## config.mk

```make
export PLATFORM = asap7
export DESIGN_NAME = i2c_cmd_sequencer
export DESIGN_NICKNAME = d
export VERILOG_FILES = /design/src/rtl/i2c_pkg.sv /design/src/rtl/i2c_cmd_fifo.sv /design/src/rtl/i2c_cmd_sequencer.sv
export SDC_FILE = /design/constraint.sdc
export NUM_CORES = 1
export LEC_CHECK = 0
export ABC_AREA = 1
export BUFFER_PORTS_ARGS = -buffer_cell BUFx4_ASAP7_75t_R
export CAP_MARGIN = 20
export CORE_ASPECT_RATIO = 1.75
export CORE_MARGIN = 2.5
export CORE_UTILIZATION = 60
export CORNER = BC
export CTS_BUF_LIST = BUFx2_ASAP7_75t_R
export DETAILED_ROUTE_END_ITERATION = 7
export GPL_ROUTABILITY_DRIVEN = 1
export PLACE_DENSITY = 0.91
export SKIP_CTS_REPAIR_TIMING = 1
export SYNTH_ARGS = -nofsm -noshare
export SYNTH_HDL_FRONTEND = slang
export SYNTH_SLANG_ARGS = --single-unit
```

## constraint.sdc

```tcl
# times in ps, capacitances in fF
create_clock -name clk -period 440 [get_ports clk]
set_input_delay 44 -clock clk [delete_from_list [all_inputs] [get_ports clk]]
set_output_delay 44 -clock clk [all_outputs]
set_load 0.5 [all_outputs]
```

## src/rtl/i2c_pkg.sv

```systemverilog
// Shared types for the I2C command sequencer: FSM states, controller
// word bit positions and the queued command layout.
package i2c_pkg;

  typedef enum logic [2:0] {
    ST_IDLE,
    ST_LAUNCH,
    ST_WAIT_DONE,
    ST_RESPOND,
    ST_RECOVER
`ifdef I2C_SEQ_RETRY_EN
    , ST_RETRY
`endif
  } state_e;

  localparam int CW_RST_N = 0;
  localparam int CW_START = 1;
  localparam int CW_OP    = 2;
  localparam int CW_DLEN  = 3;
  localparam int CW_SREG  = 4;
  localparam int CW_RLEN  = 5;
  localparam int CW_FRQ   = 6;
  localparam int CW_FCLK  = 8;
  localparam int CW_PADDR = 9;
  localparam int CW_RADDR = 16;

  localparam int SW_RX   = 0;
  localparam int SW_BUSY = 16;
  localparam int SW_NACK = 17;

  localparam int RECOVER_CYCLES = 4;
  localparam int RETRY_GAP      = 16;

  typedef struct packed {
    logic        op;
    logic        data_len;
    logic        send_reg;
    logic        reg_len;
    logic [1:0]  frq_sel;
    logic [6:0]  periph_addr;
    logic [15:0] reg_addr;
    logic [15:0] tx_data;
  } cmd_t;

  function automatic logic [31:0] pack_ctrl(
    input cmd_t c,
    input logic start
  );
    logic [31:0] w;
    w = '0;
    w[CW_RST_N]      = 1'b1;
    w[CW_START]      = start;
    w[CW_OP]         = c.op;
    w[CW_DLEN]       = c.data_len;
    w[CW_SREG]       = c.send_reg;
    w[CW_RLEN]       = c.reg_len;
    w[CW_FRQ+:2]     = c.frq_sel;
    w[CW_FCLK]       = 1'b0;
    w[CW_PADDR+:7]   = c.periph_addr;
    w[CW_RADDR+:16]  = c.reg_addr;
    return w;
  endfunction

endpackage

```

## src/rtl/i2c_cmd_fifo.sv

```systemverilog
// Synchronous FIFO for queued commands; DEPTH must be a power of two.
// Push while full is honoured only when a pop happens in the same cycle.
module i2c_cmd_fifo #(
  parameter int WIDTH = 8,
  parameter int DEPTH = 4
) (
  input  logic             clk,
  input  logic             rst,
  input  logic             push,
  input  logic [WIDTH-1:0] wr_data,
  input  logic             pop,
  output logic [WIDTH-1:0] rd_data,
  output logic             full,
  output logic             empty
);

  localparam int AW = $clog2(DEPTH);

  logic [WIDTH-1:0] mem_q [DEPTH];
  logic [AW-1:0]    wr_ptr_q, wr_ptr_d;
  logic [AW-1:0]    rd_ptr_q, rd_ptr_d;
  logic [AW:0]      cnt_q, cnt_d;
  logic             do_push, do_pop;

  assign full    = (cnt_q == (AW+1)'(DEPTH));
  assign empty   = (cnt_q == '0);
  assign do_pop  = pop && !empty;
  assign do_push = push && (!full || do_pop);
  assign rd_data = mem_q[rd_ptr_q];

  always_comb begin
    wr_ptr_d = wr_ptr_q;
    rd_ptr_d = rd_ptr_q;
    cnt_d    = cnt_q;
    if (do_push) wr_ptr_d = wr_ptr_q + AW'(1);
    if (do_pop)  rd_ptr_d = rd_ptr_q + AW'(1);
    if (do_push && !do_pop) cnt_d = cnt_q + (AW+1)'(1);
    if (!do_push && do_pop) cnt_d = cnt_q - (AW+1)'(1);
  end

  always_ff @(posedge clk) begin
    if (rst) begin
      wr_ptr_q <= '0;
      rd_ptr_q <= '0;
      cnt_q    <= '0;
    end else begin
      wr_ptr_q <= wr_ptr_d;
      rd_ptr_q <= rd_ptr_d;
      cnt_q    <= cnt_d;
    end
  end

  always_ff @(posedge clk) begin
    if (do_push) mem_q[wr_ptr_q] <= wr_data;
  end

endmodule

```

## src/rtl/i2c_cmd_sequencer.sv

```systemverilog
// Queues I2C commands and drives an I2C controller through its control word.
// Define I2C_SEQ_RETRY_EN to re-launch NACKed commands up to MAX_RETRY times.
module i2c_cmd_sequencer
  import i2c_pkg::*;
#(
  parameter int FIFO_DEPTH     = 4,
  parameter int TIMEOUT_CYCLES = 1000000,
  parameter int MAX_RETRY      = 2
) (
  input  logic        clk,
  input  logic        rst,
  input  logic        cmd_valid,
  output logic        cmd_ready,
  input  logic        cmd_op,
  input  logic        cmd_data_len,
  input  logic        cmd_send_reg,
  input  logic        cmd_reg_len,
  input  logic [1:0]  cmd_frq_sel,
  input  logic [6:0]  cmd_periph_addr,
  input  logic [15:0] cmd_reg_addr,
  input  logic [15:0] cmd_tx_data,
  output logic        rsp_valid,
  input  logic        rsp_ready,
  output logic [15:0] rsp_rx_data,
  output logic        rsp_nack,
  output logic        rsp_timeout,
  output logic [31:0] ctrl_word,
  output logic [15:0] ctrl_tx,
  input  logic [31:0] stat_word
);

  localparam int TW_RAW = $clog2(TIMEOUT_CYCLES + 1);
  localparam int TW     = (TW_RAW < 5) ? 5 : TW_RAW;
  localparam int CMD_W  = $bits(cmd_t);

  state_e        state_q, state_d;
  cmd_t          act_q, act_d;
  cmd_t          in_cmd, head;
  logic [TW-1:0] tmo_q, tmo_d;
  logic [31:0]   cw_q, cw_d;
  logic [15:0]   tx_q, tx_d;
  logic [15:0]   rx_q, rx_d;
  logic          nack_q, nack_d;
  logic          tout_q, tout_d;
  logic          pop, full, empty;
  logic          busy, st_nack, tmo_hit;
  logic [CMD_W-1:0] head_raw;
  logic          unused_stat;

`ifdef I2C_SEQ_RETRY_EN
  localparam int RW_RAW = $clog2(MAX_RETRY + 1);
  localparam int RW     = (RW_RAW < 1) ? 1 : RW_RAW;
  logic [RW-1:0] retry_q, retry_d;
`else
  localparam int unused_max_retry = MAX_RETRY;
`endif

  assign in_cmd = '{
    op:          cmd_op,
    data_len:    cmd_data_len,
    send_reg:    cmd_send_reg,
    reg_len:     cmd_reg_len,
    frq_sel:     cmd_frq_sel,
    periph_addr: cmd_periph_addr,
    reg_addr:    cmd_reg_addr,
    tx_data:     cmd_tx_data
  };

  i2c_cmd_fifo #(
    .WIDTH(CMD_W),
    .DEPTH(FIFO_DEPTH)
  ) u_fifo (
    .clk    (clk),
    .rst    (rst),
    .push   (cmd_valid),
    .wr_data(in_cmd),
    .pop    (pop),
    .rd_data(head_raw),
    .full   (full),
    .empty  (empty)
  );

  assign head        = cmd_t'(head_raw);
  assign cmd_ready   = !full;
  assign busy        = stat_word[SW_BUSY];
  assign st_nack     = stat_word[SW_NACK];
  assign tmo_hit     = (tmo_q == TW'(TIMEOUT_CYCLES - 1));
  assign unused_stat = ^stat_word[31:18];

  assign rsp_valid   = (state_q == ST_RESPOND);
  assign rsp_rx_data = rx_q;
  assign rsp_nack    = nack_q;
  assign rsp_timeout = tout_q;
  assign ctrl_word   = cw_q;
  assign ctrl_tx     = tx_q;

  always_comb begin
    state_d        = state_q;
    act_d          = act_q;
    tmo_d          = tmo_q;
    cw_d           = cw_q;
    cw_d[CW_RST_N] = 1'b1;
    tx_d           = tx_q;
    rx_d           = rx_q;
    nack_d         = nack_q;
    tout_d         = tout_q;
    pop            = 1'b0;
`ifdef I2C_SEQ_RETRY_EN
    retry_d        = retry_q;
`endif
    unique case (state_q)
      ST_IDLE: begin
        if (!empty) begin
          pop     = 1'b1;
          act_d   = head;
          cw_d    = pack_ctrl(head, 1'b1);
          tx_d    = head.tx_data;
          tmo_d   = '0;
          state_d = ST_LAUNCH;
`ifdef I2C_SEQ_RETRY_EN
          retry_d = '0;
`endif
        end
      end
      ST_LAUNCH: begin
        tmo_d = tmo_q + TW'(1);
        cw_d  = pack_ctrl(act_q, 1'b1);
        tx_d  = act_q.tx_data;
        if (busy) begin
          cw_d    = pack_ctrl(act_q, 1'b0);
          state_d = ST_WAIT_DONE;
        end else if (tmo_hit) begin
          cw_d    = pack_ctrl(act_q, 1'b0);
          cw_d[CW_RST_N] = 1'b0;
          tmo_d   = '0;
          state_d = ST_RECOVER;
        end
      end
      ST_WAIT_DONE: begin
        tmo_d = tmo_q + TW'(1);
        if (!busy) begin
          // Writes never return data, whatever the controller leaves behind.
          rx_d    = act_q.op ? stat_word[SW_RX+:16] : 16'h0;
          nack_d  = st_nack;
          tout_d  = 1'b0;
          state_d = ST_RESPOND;
`ifdef I2C_SEQ_RETRY_EN
          if (st_nack && (retry_q < RW'(MAX_RETRY))) begin
            retry_d = retry_q + RW'(1);
            tmo_d   = '0;
            rx_d    = rx_q;
            nack_d  = nack_q;
            tout_d  = tout_q;
            state_d = ST_RETRY;
          end
`endif
        end else if (tmo_hit) begin
          cw_d[CW_RST_N] = 1'b0;
          tmo_d   = '0;
          state_d = ST_RECOVER;
        end
      end
      ST_RECOVER: begin
        cw_d[CW_RST_N] = 1'b0;
        tmo_d = tmo_q + TW'(1);
        if (tmo_q == TW'(RECOVER_CYCLES - 1)) begin
          cw_d[CW_RST_N] = 1'b1;
          rx_d    = 16'h0;
          nack_d  = 1'b0;
          tout_d  = 1'b1;
          state_d = ST_RESPOND;
        end
      end
      ST_RESPOND: begin
        if (rsp_ready) state_d = ST_IDLE;
      end
`ifdef I2C_SEQ_RETRY_EN
      ST_RETRY: begin
        tmo_d = tmo_q + TW'(1);
        if (tmo_q == TW'(RETRY_GAP - 1)) begin
          tmo_d   = '0;
          cw_d    = pack_ctrl(act_q, 1'b1);
          state_d = ST_LAUNCH;
        end
      end
`endif
      default: state_d = ST_IDLE;
    endcase
  end

  always_ff @(posedge clk) begin
    if (rst) begin
      state_q <= ST_IDLE;
      act_q   <= '0;
      tmo_q   <= '0;
      cw_q    <= '0;
      tx_q    <= '0;
      rx_q    <= '0;
      nack_q  <= 1'b0;
      tout_q  <= 1'b0;
`ifdef I2C_SEQ_RETRY_EN
      retry_q <= '0;
`endif
    end else begin
      state_q <= state_d;
      act_q   <= act_d;
      tmo_q   <= tmo_d;
      cw_q    <= cw_d;
      tx_q    <= tx_d;
      rx_q    <= rx_d;
      nack_q  <= nack_d;
      tout_q  <= tout_d;
`ifdef I2C_SEQ_RETRY_EN
      retry_q <= retry_d;
`endif
    end
  end

endmodule

```

==> results of run 1 <==
==> metrics by stage <==
stage          hold WS [ps]  cells
2_1_floorplan         40.45   1664
3_3_place_gp          42.34   1897
4_1_cts              -13.96   1985
3_5_place_dp          43.13   1897
5_1_grt               2.839   2095
6_report              9.830   2095
==> final cells by class <==
type / instances / area (um^2)
Fill cell: 1695 / 112.5
Multi-Input combinational cell: 1058 / 106.5
Sequential cell: 322 / 93.91
Timing Repair Buffer: 265 / 24.10
Inverter: 177 / 8.004
Clock buffer: 85 / 6.197
Tap cell: 184 / 5.365
Clock inverter: 3 / 0.1750
Tie cell: 1 / 0.04374
==> registers in the layout, summed over array words and instances (netlist names), named ones only <==
name and flops:
u_fifo.mem_q 180, act_q 45, ctrl_word 31, tmo_q 20, ctrl_tx 16, rsp_rx_data 16
state_q 3, u_fifo.cnt_q 3, u_fifo.rd_ptr_q 2, u_fifo.wr_ptr_q 2, rsp_nack 1, rsp_timeout 1
==> cells in the mapped netlist (2+ instances only) <==
library cell,count
NOR2x1,53
AND2x2,8
INVx1,171
OA21x2,208
AO32x1,45
XOR2x2,13
AOI22x1,46
BUFx4f,5
OR4x1,2
INVx3,2
AND3x1,32
BUFx6f,6
BUFx3,29
NAND2x2,9
BUFx2,58
NAND2x1,465
AND4x1,5
AO21x1,8
NOR2x2,2
XNOR2x2,3
AOI21x1,134
DFFHQNx1,322
OR3x1,3
NAND3x1,5
OR2x2,3
NOR3x1,2
INVx2,2
BUFx12f,8
AOI211x1,2
OAI21x1,8
==> power by group <==
part	leakage [uW]	switching (uW)	internal, uW
Combinational	0.0979	1240	985
Sequential	0.0487	251	1820
Clock	0.00379	384	251
==> worst min-delay path by stage <==
stage	startpoint	endpoint	slack, ps
floorplan	rsp_timeout$_SDFFE_PP0P_	rsp_timeout$_SDFFE_PP0P_	40
CTS	cmd_reg_addr[10]	u_fifo.mem_q[2][26]$_DFFE_PP_	-14
detailed placement	rsp_timeout$_SDFFE_PP0P_	rsp_timeout$_SDFFE_PP0P_	43
finish	cmd_valid	u_fifo.wr_ptr_q[0]$_SDFFE_PP0P_	10
global route	cmd_valid	u_fifo.wr_ptr_q[0]$_SDFFE_PP0P_	3
global placement	rsp_timeout$_SDFFE_PP0P_	rsp_timeout$_SDFFE_PP0P_	42
==> worst max-delay path, cell delays in order, from the launching register on <==
cell and delay [ps]:
DFFHQNx1 54, NAND2x1 19, NOR2x2 17, OA21x2 27, INVx3 8, OR3x2 55, BUFx3 54, NAND2x1 15
OA21x2 17
==> kinds of logic after synthesis <==
family	after synthesis	synth area share (%)
DFF	322	42.95
other	1	0.02001
AOI/OAI and AO/OA	451	23.23
and+or+nand+nor	590	24.21
adders and majority gates	1	0.06002
buffers and inverters	283	8.356
xor gates and xnor gates	16	1.174
==> routing by layer <==
| layer | track usage (%) | vias to the layer above | wire length [um] |
|---|---|---|---|
| M7 | 0 | - | 0 |
| M6 | 0 | 0 | 0 |
| M5 | 2.520 | 0 | 158 |
| M4 | 3.220 | 128 | 418 |
| M3 | 19.88 | 712 | 2428 |
| M2 | 16.03 | 7754 | 1397 |
| M1 | - | 5809 | - |
==> results.ini, run 1 <==
[run_status]
status=finished, final reports clean

[cts]
clk_path_buf_depth=3
insertion_delay_ps=74
clk_pin_slew_ps=21
cts_buffers=50
cts_sinks=322
cts-htree-levels=2
clock_tree.root_cell=BUFx2
tritoncts=done

[grt]
gr-total-overflow=0
grt_use_total_pct=8.660
grt_pass1_vias=13610
grt_max_degree=68
grt_pass1_wl_um=6802

[power_and_ir_drop]
finalPower_uw=4932
ir_drop_mv=7.674
p_per_area_nw_per_um2=20190
cellLeakagePower_uw=0.1504

[setup_path]
crit_arrival_ps=375
critPathMaxFanout=33
startpoint_type=register
crit_type=register to register
r2r_cells=8
reg2reg_to=u_fifo.mem_q[2][24]$_DFFE_PP_
r2r_slack_ps=127
cp.required_ps=502
setup.worst_path.end_class=register
crit_start=state_q[0]$_SDFFE_PP0P_
critical_path.endpoint=u_fifo.mem_q[2][24]$_DFFE_PP_
r2r_start=state_q[0]$_SDFFE_PP0P_

[final_layout]
utilization_pct=68.47
final_cell_area_um2=244.3
drive_gt1_share_pct=32.13
layout_common_cells=465 x NAND2x1, 321 x DFFHQNx1, 208 x OA21x2, 195 x BUFx2, 168 x INVx1
synthToLayoutAreaGrowth_pct=11.74
final_common_cell=NAND2x1
fin_nets=1956
antenna_cells=0

[logic_synthesis]
syn-instance-count=1664
syn_avg_cell_area_um2=0.1314
yosysTopAreaCellShare_pct=42.95
syn_area_um2=218.6
yosys_warnings=1
synth_nets=1745
synth_area_leader_cell=DFFHQNx1
seq_area_frac_synth_pct=42.95
synth_ff_type=DFFHQNx1
synth-async-reset-ratio_pct=0
synth.top_cells.by_area=DFFHQNx1 43%, NAND2x1 19%, OA21x2 9.7%
ys_ff_latch=322
synth_cell_types=35

[hold_path]
hold_depth=3
worstHoldPathType=input port to register

[route]
first_pass_iters=4
drt-total-wl_um=4403
antenna_left=0
drtIter0Drc=229
vias_per_cell=6.875
remaining_drc_errors=0
vias=14400
post_drt_wl_per_cell_um=2.102

[placement]
preCtsSetupSlack_ps=144.8
hpwl_um=3032
place_area_um2=229.9
routabilityCongestion=0.5342
port_buffers=133

[timing]
max_freq_mhz=3194
skew_ps=7.493
period_needed_ps=313.0
hold_viol_final=0
tightestPinTransition_ps=240.6
maxSlewHeadroom_pct=24.82
drv_slew=0
finalSetupTns_ps=0
setup_viol=0
setup_slack_ps=127.0
post-route-period-util_pct=71.15
rsz0062_at_grt=no

[floorplanning]
chipWidth_um=19.43
die_area_um2=587.7
io_pins=149
core-area_um2=356.8
fp.dieH_um=30.25
fp-row-count=92
start_util_pct=61.27

[run]
max_cap_viol_count=0

Power figures use the tool's default switching activity.
==> run 2: changes to the inputs <==
--- a/config.mk
+++ b/config.mk
@@ -10,12 +10,12 @@
 export CAP_MARGIN = 20
 export CORE_ASPECT_RATIO = 1.75
 export CORE_MARGIN = 2.5
-export CORE_UTILIZATION = 60
+export CORE_UTILIZATION = 56
 export CORNER = BC
 export CTS_BUF_LIST = BUFx2_ASAP7_75t_R
 export DETAILED_ROUTE_END_ITERATION = 7
 export GPL_ROUTABILITY_DRIVEN = 1
-export PLACE_DENSITY = 0.91
+export PLACE_DENSITY = 0.89
 export SKIP_CTS_REPAIR_TIMING = 1
 export SYNTH_ARGS = -nofsm -noshare
 export SYNTH_HDL_FRONTEND = slang
==> constraint.sdc (replaced) <==
# times in ps, capacitances in fF
create_clock -name clk -period 260 [get_ports clk]
set_input_delay 26 -clock clk [delete_from_list [all_inputs] [get_ports clk]]
set_output_delay 26 -clock clk [all_outputs]
set_load 0.5 [all_outputs]
==> run 2 against run 1 <==
Sequential share of layout area fell by 1.6 points. Via count up 4.5%. Critical path type unchanged. Sequential power is 69% higher. First-iteration DRC count rose by 9.6%. Register-to-register slack got worse by 120 ps. Largest cell class unchanged. Worst hold slack got worse by 2.5 ps.
==> results.ini, run 2 (synthesis results as in run 1) <==
[run_status]
status=finished, final reports clean  ; unchanged

[final_layout]
drive_gt1_share_pct=36.48  ; was 32.13%
fin_nets=2090  ; was 1956
largest_reg_flops=180  ; unchanged
final_common_cell=NAND2x1  ; unchanged
antenna_cells=0  ; unchanged
utilization_pct=66.23  ; was 68.47%
synthToLayoutAreaGrowth_pct=16.60  ; was 11.74%
layout_common_cells=465 x NAND2x1, 321 x DFFHQNx1, 305 x BUFx2, 208 x OA21x2, 168 x INVx1  ; was 465 x NAND2x1, 321 x DFFHQNx1, 208 x OA21x2, 195 x BUFx2, 168 x INVx1
largest_register=u_fifo.mem_q  ; unchanged

[cts]
clock_tree.root_cell=BUFx2  ; unchanged
clk_pin_slew_ps=21  ; about the same
cts_buffers=50  ; unchanged
clk_path_buf_depth=3  ; unchanged
tritoncts=done  ; unchanged
cts-htree-levels=2  ; unchanged
cts_sinks=322  ; unchanged
insertion_delay_ps=73  ; was 74 ps

[floorplanning]
fp-row-count=96  ; was 92
die_area_um2=620.8  ; was 587.7 um^2
io_pins=149  ; unchanged
start_util_pct=56.80  ; was 61.27%
chipWidth_um=19.94  ; was 19.43 um
core-area_um2=384.9  ; was 356.8 um^2
fp.dieH_um=31.14  ; was 30.25 um

[timing]
rsz0062_at_grt=no  ; unchanged
finalSetupTns_ps=0  ; unchanged
max_freq_mhz=3948  ; was 3194 MHz
tightestPinTransition_ps=157.6  ; was 240.6 ps
drv_slew=0  ; unchanged
hold_viol_final=0  ; unchanged
post-route-period-util_pct=97.41  ; was 71.15%
maxSlewHeadroom_pct=50.74  ; was 24.82%
setup_viol=0  ; unchanged
skew_ps=7.162  ; was 7.493 ps
period_needed_ps=253.3  ; was 313.0 ps

[grt]
gr-total-overflow=0  ; unchanged
grt_pass1_wl_um=6730  ; was 6802 um
grt_max_degree=68  ; unchanged
grt_pass1_vias=13420  ; was 13.61k
grt_use_total_pct=8.270  ; was 8.660%

[placement]
routabilityCongestion=0.5463  ; was 0.5342
hpwl_um=3096  ; was 3032 um
port_buffers=133  ; unchanged

[power_and_ir_drop]
p_per_area_nw_per_um2=33270  ; was 20190 nW/um^2
cellLeakagePower_uw=0.1590  ; was 0.1504 uW
ir_drop_mv=10.61  ; was 7.674 mV

[run]
max_cap_viol_count=0  ; unchanged

[setup_path]
slowest_stage=DFFHQNx1  ; was OR3x2
crit_arrival_ps=311  ; was 375 ps
path_cells=INVx1, OR3x1, INVx3, BUFx6f, AOI22x1, AOI21x1  ; was NAND2x1, NOR2x2, OA21x2, INVx3, OR3x2, BUFx3, NAND2x1, OA21x2
r2r_slack_ps=7  ; was 127 ps
crit_type=register to register  ; unchanged
cp.required_ps=318  ; was 502 ps
reg2reg_to=ctrl_word[29]$_SDFFE_PP0P_  ; was u_fifo.mem_q[2][24]$_DFFE_PP_
r2r_cells=6  ; was 8
setup.worst_path.end_class=register  ; unchanged
startpoint_type=register  ; unchanged
critPathMaxFanout=45  ; was 33
r2r_start=state_q[2]$_SDFFE_PP0P_  ; was state_q[0]$_SDFFE_PP0P_
critPathMaxStageDelay_ps=50  ; was 55 ps

[hold_path]
worstHoldPathType=input port to register  ; unchanged
hp-start=rsp_ready  ; was cmd_valid
whs_endpoint=state_q[0]$_SDFFE_PP0P_  ; was u_fifo.wr_ptr_q[0]$_SDFFE_PP0P_
hold_depth=5  ; was 3

[route]
remaining_drc_errors=0  ; unchanged
vias=15050  ; was 14.40k
post_drt_wl_per_cell_um=2.030  ; was 2.102 um
antenna_left=0  ; unchanged
vias_per_cell=6.737  ; was 6.875
drtIter0Drc=251  ; was 229
drt-total-wl_um=4536  ; was 4403 um
first_pass_iters=4  ; unchanged

## run 2: per-stage QoR
stage / worst slack, ps / hold WS, ps / area [um^2] / instances / power (uW)
floorplan: 47.65 / 31.00 / 218.6 / 1664 / 6729
global placement: 26.82 / 42.25 / 232.4 / 1924 / 7285
detailed placement: 22.98 / 43.10 / 232.4 / 1924 / 7336
CTS: 14.58 / -33.41 / 238.5 / 2009 / 8334
global route: 1.846 / 0.2150 / 254.9 / 2234 / 8744
finish: 6.731 / 7.299 / 254.9 / 2234 / 8480
## run 2: final cells by class
class | count | area, um^2
Sequential cell | 322 | 93.91
Inverter | 177 | 8.004
Clock inverter | 5 | 0.2916
Fill cell | 1850 | 130.0
Tap cell | 192 | 5.599
Clock buffer | 80 | 5.832
Tie cell | 1 | 0.04374
Timing Repair Buffer | 399 | 34.73
Multi-Input combinational cell | 1058 | 106.5
## run 2: power breakdown
part           internal [uW]  switching, uW  leakage [uW]
registers               3080            420        0.0487
clock network            404            652       0.00364
logic                   1780           2140         0.107
total                   5270           3220         0.159
## run 2: layer usage
layer | GRT usage, % | wire (um)
M6 | 0 | 0
M7 | 0 | 0
M5 | 2.745 | 165
M3 | 18.50 | 2488
M4 | 2.962 | 450
M2 | 15.68 | 1432
## run 2: how the worst max path moves through the flow
stage,start,end,slack (ps)
2_1_floorplan,state_q[0]$_SDFFE_PP0P_,act_q[36]$_SDFFE_PP0P_,48
3_3_place_gp,state_q[1]$_SDFFE_PP0P_,ctrl_tx[15]$_SDFFE_PP0P_,27
3_5_place_dp,state_q[1]$_SDFFE_PP0P_,ctrl_tx[1]$_SDFFE_PP0P_,23
4_1_cts,state_q[1]$_SDFFE_PP0P_,ctrl_tx[15]$_SDFFE_PP0P_,15
5_1_grt,u_fifo.cnt_q[0]$_SDFFE_PP0P_,u_fifo.mem_q[2][10]$_DFFE_PP_,2
6_report,state_q[2]$_SDFFE_PP0P_,ctrl_word[29]$_SDFFE_PP0P_,7
## run 2: worst max-delay path: cells and delay by family (launching register included)
family / cells / cell delay (ps)
buffers and inverters: 3 / 62
flip-flops: 1 / 50
AND/OR/NAND/NOR: 1 / 40
AO/OA/AOI/OAI: 2 / 38
==> run 3: changes to the inputs <==
--- a/config.mk
+++ b/config.mk
@@ -15,6 +15,7 @@
 export CTS_BUF_LIST = BUFx2_ASAP7_75t_R
 export DETAILED_ROUTE_END_ITERATION = 7
 export GPL_ROUTABILITY_DRIVEN = 1
+export MAX_ROUTING_LAYER = M5
 export PLACE_DENSITY = 0.89
 export SKIP_CTS_REPAIR_TIMING = 1
 export SYNTH_ARGS = -nofsm -noshare
==> run 3 against run 2 <==
Worst hold slack better by 0.69 ps. Critical path type unchanged. Combinational power about the same. Largest power group unchanged. Core utilization down 0.068 points. Via count down 1.2%. Die area unchanged. Cell count down 0.13%.
==> results.ini, run 3 (synthesis results as in run 1) <==
[cts]
clk_pin_slew_ps=21  ; about the same
cts_buffers=50  ; unchanged
tritoncts=done  ; unchanged
insertion_delay_ps=74  ; was 73 ps
clk_path_buf_depth=3  ; unchanged
cts_sinks=322  ; unchanged
cts-htree-levels=2  ; unchanged
clock_tree.root_cell=BUFx2  ; unchanged

[power_and_ir_drop]
ir_drop_mv=10.60  ; was 10.61 mV
sequentialPowerShare_pct=41.2  ; about the same
switching_share_pct=37.82  ; was 37.91%
cellLeakagePower_uw=0.1587  ; was 0.1590 uW
switchingPower_uw=3210  ; was 3215 uW
power_frac_comb_pct=46.2  ; was 46.3%
power_frac_clock_pct=12.6  ; was 12.5%
p_per_area_nw_per_um2=33330  ; was 33270 nW/um^2
intPower_uw=5277  ; was 5265 uW

[route]
wl_m3_um=2503  ; was 2488 um
first_pass_iters=4  ; unchanged
drt-total-wl_um=4558  ; was 4536 um
drtIter0Drc=250  ; was 251
vias=14870  ; was 15.05k
antenna_left=0  ; unchanged
post_drt_wl_per_cell_um=2.043  ; was 2.030 um
routedLengthm2_um=1478  ; was 1432 um
wl_m4_um=423  ; was 450 um
vias_per_cell=6.667  ; was 6.737
remaining_drc_errors=0  ; unchanged

[placement]
port_buffers=133  ; unchanged
preCtsSetupSlack_ps=21.94  ; was 22.98 ps
hpwl_um=3134  ; was 3096 um
routabilityCongestion=0.5823  ; was 0.5463

[setup_path]
r2r_slack_ps=3  ; was 7 ps
startpoint_type=register  ; unchanged
crit_arrival_ps=315  ; was 311 ps
crit_type=register to register  ; unchanged
critPathMaxFanout=45  ; unchanged
cp.required_ps=318  ; about the same
setup.worst_path.end_class=register  ; unchanged

[timing]
post-route-period-util_pct=98.84  ; was 97.41%
period_needed_ps=257.0  ; was 253.3 ps
setup_slack_ps=3.016  ; was 6.731 ps
drv_slew=0  ; unchanged
setup_viol=0  ; unchanged
maxSlewHeadroom_pct=49.11  ; was 50.74%
skew_ps=7.760  ; was 7.162 ps
max_freq_mhz=3891  ; was 3948 MHz
hold_viol_final=0  ; unchanged
finalSetupTns_ps=0  ; unchanged
rsz0062_at_grt=no  ; unchanged
hold-worst-slack_ps=7.985  ; was 7.299 ps
tightestPinTransition_ps=162.9  ; was 157.6 ps

[final_layout]
largest_reg_flops=180  ; unchanged
final_common_cell=NAND2x1  ; unchanged
antenna_cells=0  ; unchanged
utilization_pct=66.16  ; was 66.23%
largest_register=u_fifo.mem_q  ; unchanged
synthToLayoutAreaGrowth_pct=16.48  ; was 16.60%
layout_common_cells=465 x NAND2x1, 321 x DFFHQNx1, 303 x BUFx2, 208 x OA21x2, 168 x INVx1  ; was 465 x NAND2x1, 321 x DFFHQNx1, 305 x BUFx2, 208 x OA21x2, 168 x INVx1
drive_gt1_share_pct=36.39  ; was 36.48%
fin_nets=2086  ; was 2090

[grt]
grt_pass1_wl_um=6790  ; was 6730 um
grt_max_degree=68  ; unchanged
grt_pass1_vias=13530  ; was 13.42k
grt_use_total_pct=10.83  ; was 8.270%
gr-total-overflow=0  ; unchanged

[floorplanning]
start_util_pct=56.80  ; unchanged
core-area_um2=384.9  ; unchanged
fp.dieH_um=31.14  ; unchanged
chipWidth_um=19.94  ; unchanged
die_area_um2=620.8  ; unchanged
fp-row-count=96  ; unchanged
io_pins=149  ; unchanged

[hold_path]
worstHoldPathType=input port to register  ; unchanged

[run_status]
status=finished, final reports clean  ; unchanged

[run]
max_cap_viol_count=0  ; unchanged

## run 3: changes by cell type in the layout (fill, tap and decap cells not counted)
cell    previous run  this run
BUFx3             21        24
INVx2              9         6
BUFx2            305       303
BUFx6f            20        18
INVx4              1         2
## run 3: area by class of cell
class	instances	area, um^2
clock buffer	83	6.051
clock inverter	3	0.2041
fill	1827	130.3
inverter	177	8.004
multi-input combinational	1058	106.5
sequential	322	93.91
tap	192	5.599
tie	1	0.04374
timing repair buffer	395	34.34
## run 3: stage by stage
| step | power [uW] | std cells | area [um^2] |
|---|---|---|---|
| after floorplan | 6729 | 1664 | 218.6 |
| after global placement | 7284 | 1925 | 232.4 |
| after detailed placement | 7341 | 1925 | 232.4 |
| after CTS | 8347 | 2011 | 238.6 |
| after global routing | 8769 | 2231 | 254.7 |
| final | 8488 | 2231 | 254.7 |
## run 3: power groups by stage
stage / registers (uW) / logic, uW / clock network (uW)
after floorplan: 3550 / 3180 / 0
after global placement: 3570 / 3710 / 0
after detailed placement: 3580 / 3760 / 0
after CTS: 3500 / 3770 / 1070
after global routing: 3530 / 4100 / 1140
final: 3500 / 3920 / 1070
## run 3: routing by layer
metal / global-route usage, % / vias to the layer above / part of all wire, %
M1: - / 6067 / -
M2: 15.48 / 8040 / 32
M3: 18.82 / 647 / 55
M4: 3.375 / 120 / 9.3
M5: 2.390 / 0 / 3.4
M6: - / 0 / 0
M7: - / - / 0
## run 3: final timing paths
check,end,cells after the start,startpoint
max,ctrl_word[24]$_SDFFE_PP0P_,6,state_q[2]$_SDFFE_PP0P_
min reg2reg,rsp_timeout$_SDFFE_PP0P_,1,rsp_timeout$_SDFFE_PP0P_
max reg2reg,ctrl_word[24]$_SDFFE_PP0P_,6,state_q[2]$_SDFFE_PP0P_
min,rsp_rx_data[4]$_SDFFE_PP0P_,6,stat_word[4]
## run 3: worst max-delay path, stage by stage, from the launching register on
cell	delay [ps]
DFFHQNx1	50
INVx1	19
OR3x1	40
INVx3	14
BUFx6f	29
AOI22x1	27
AOI21x1	11
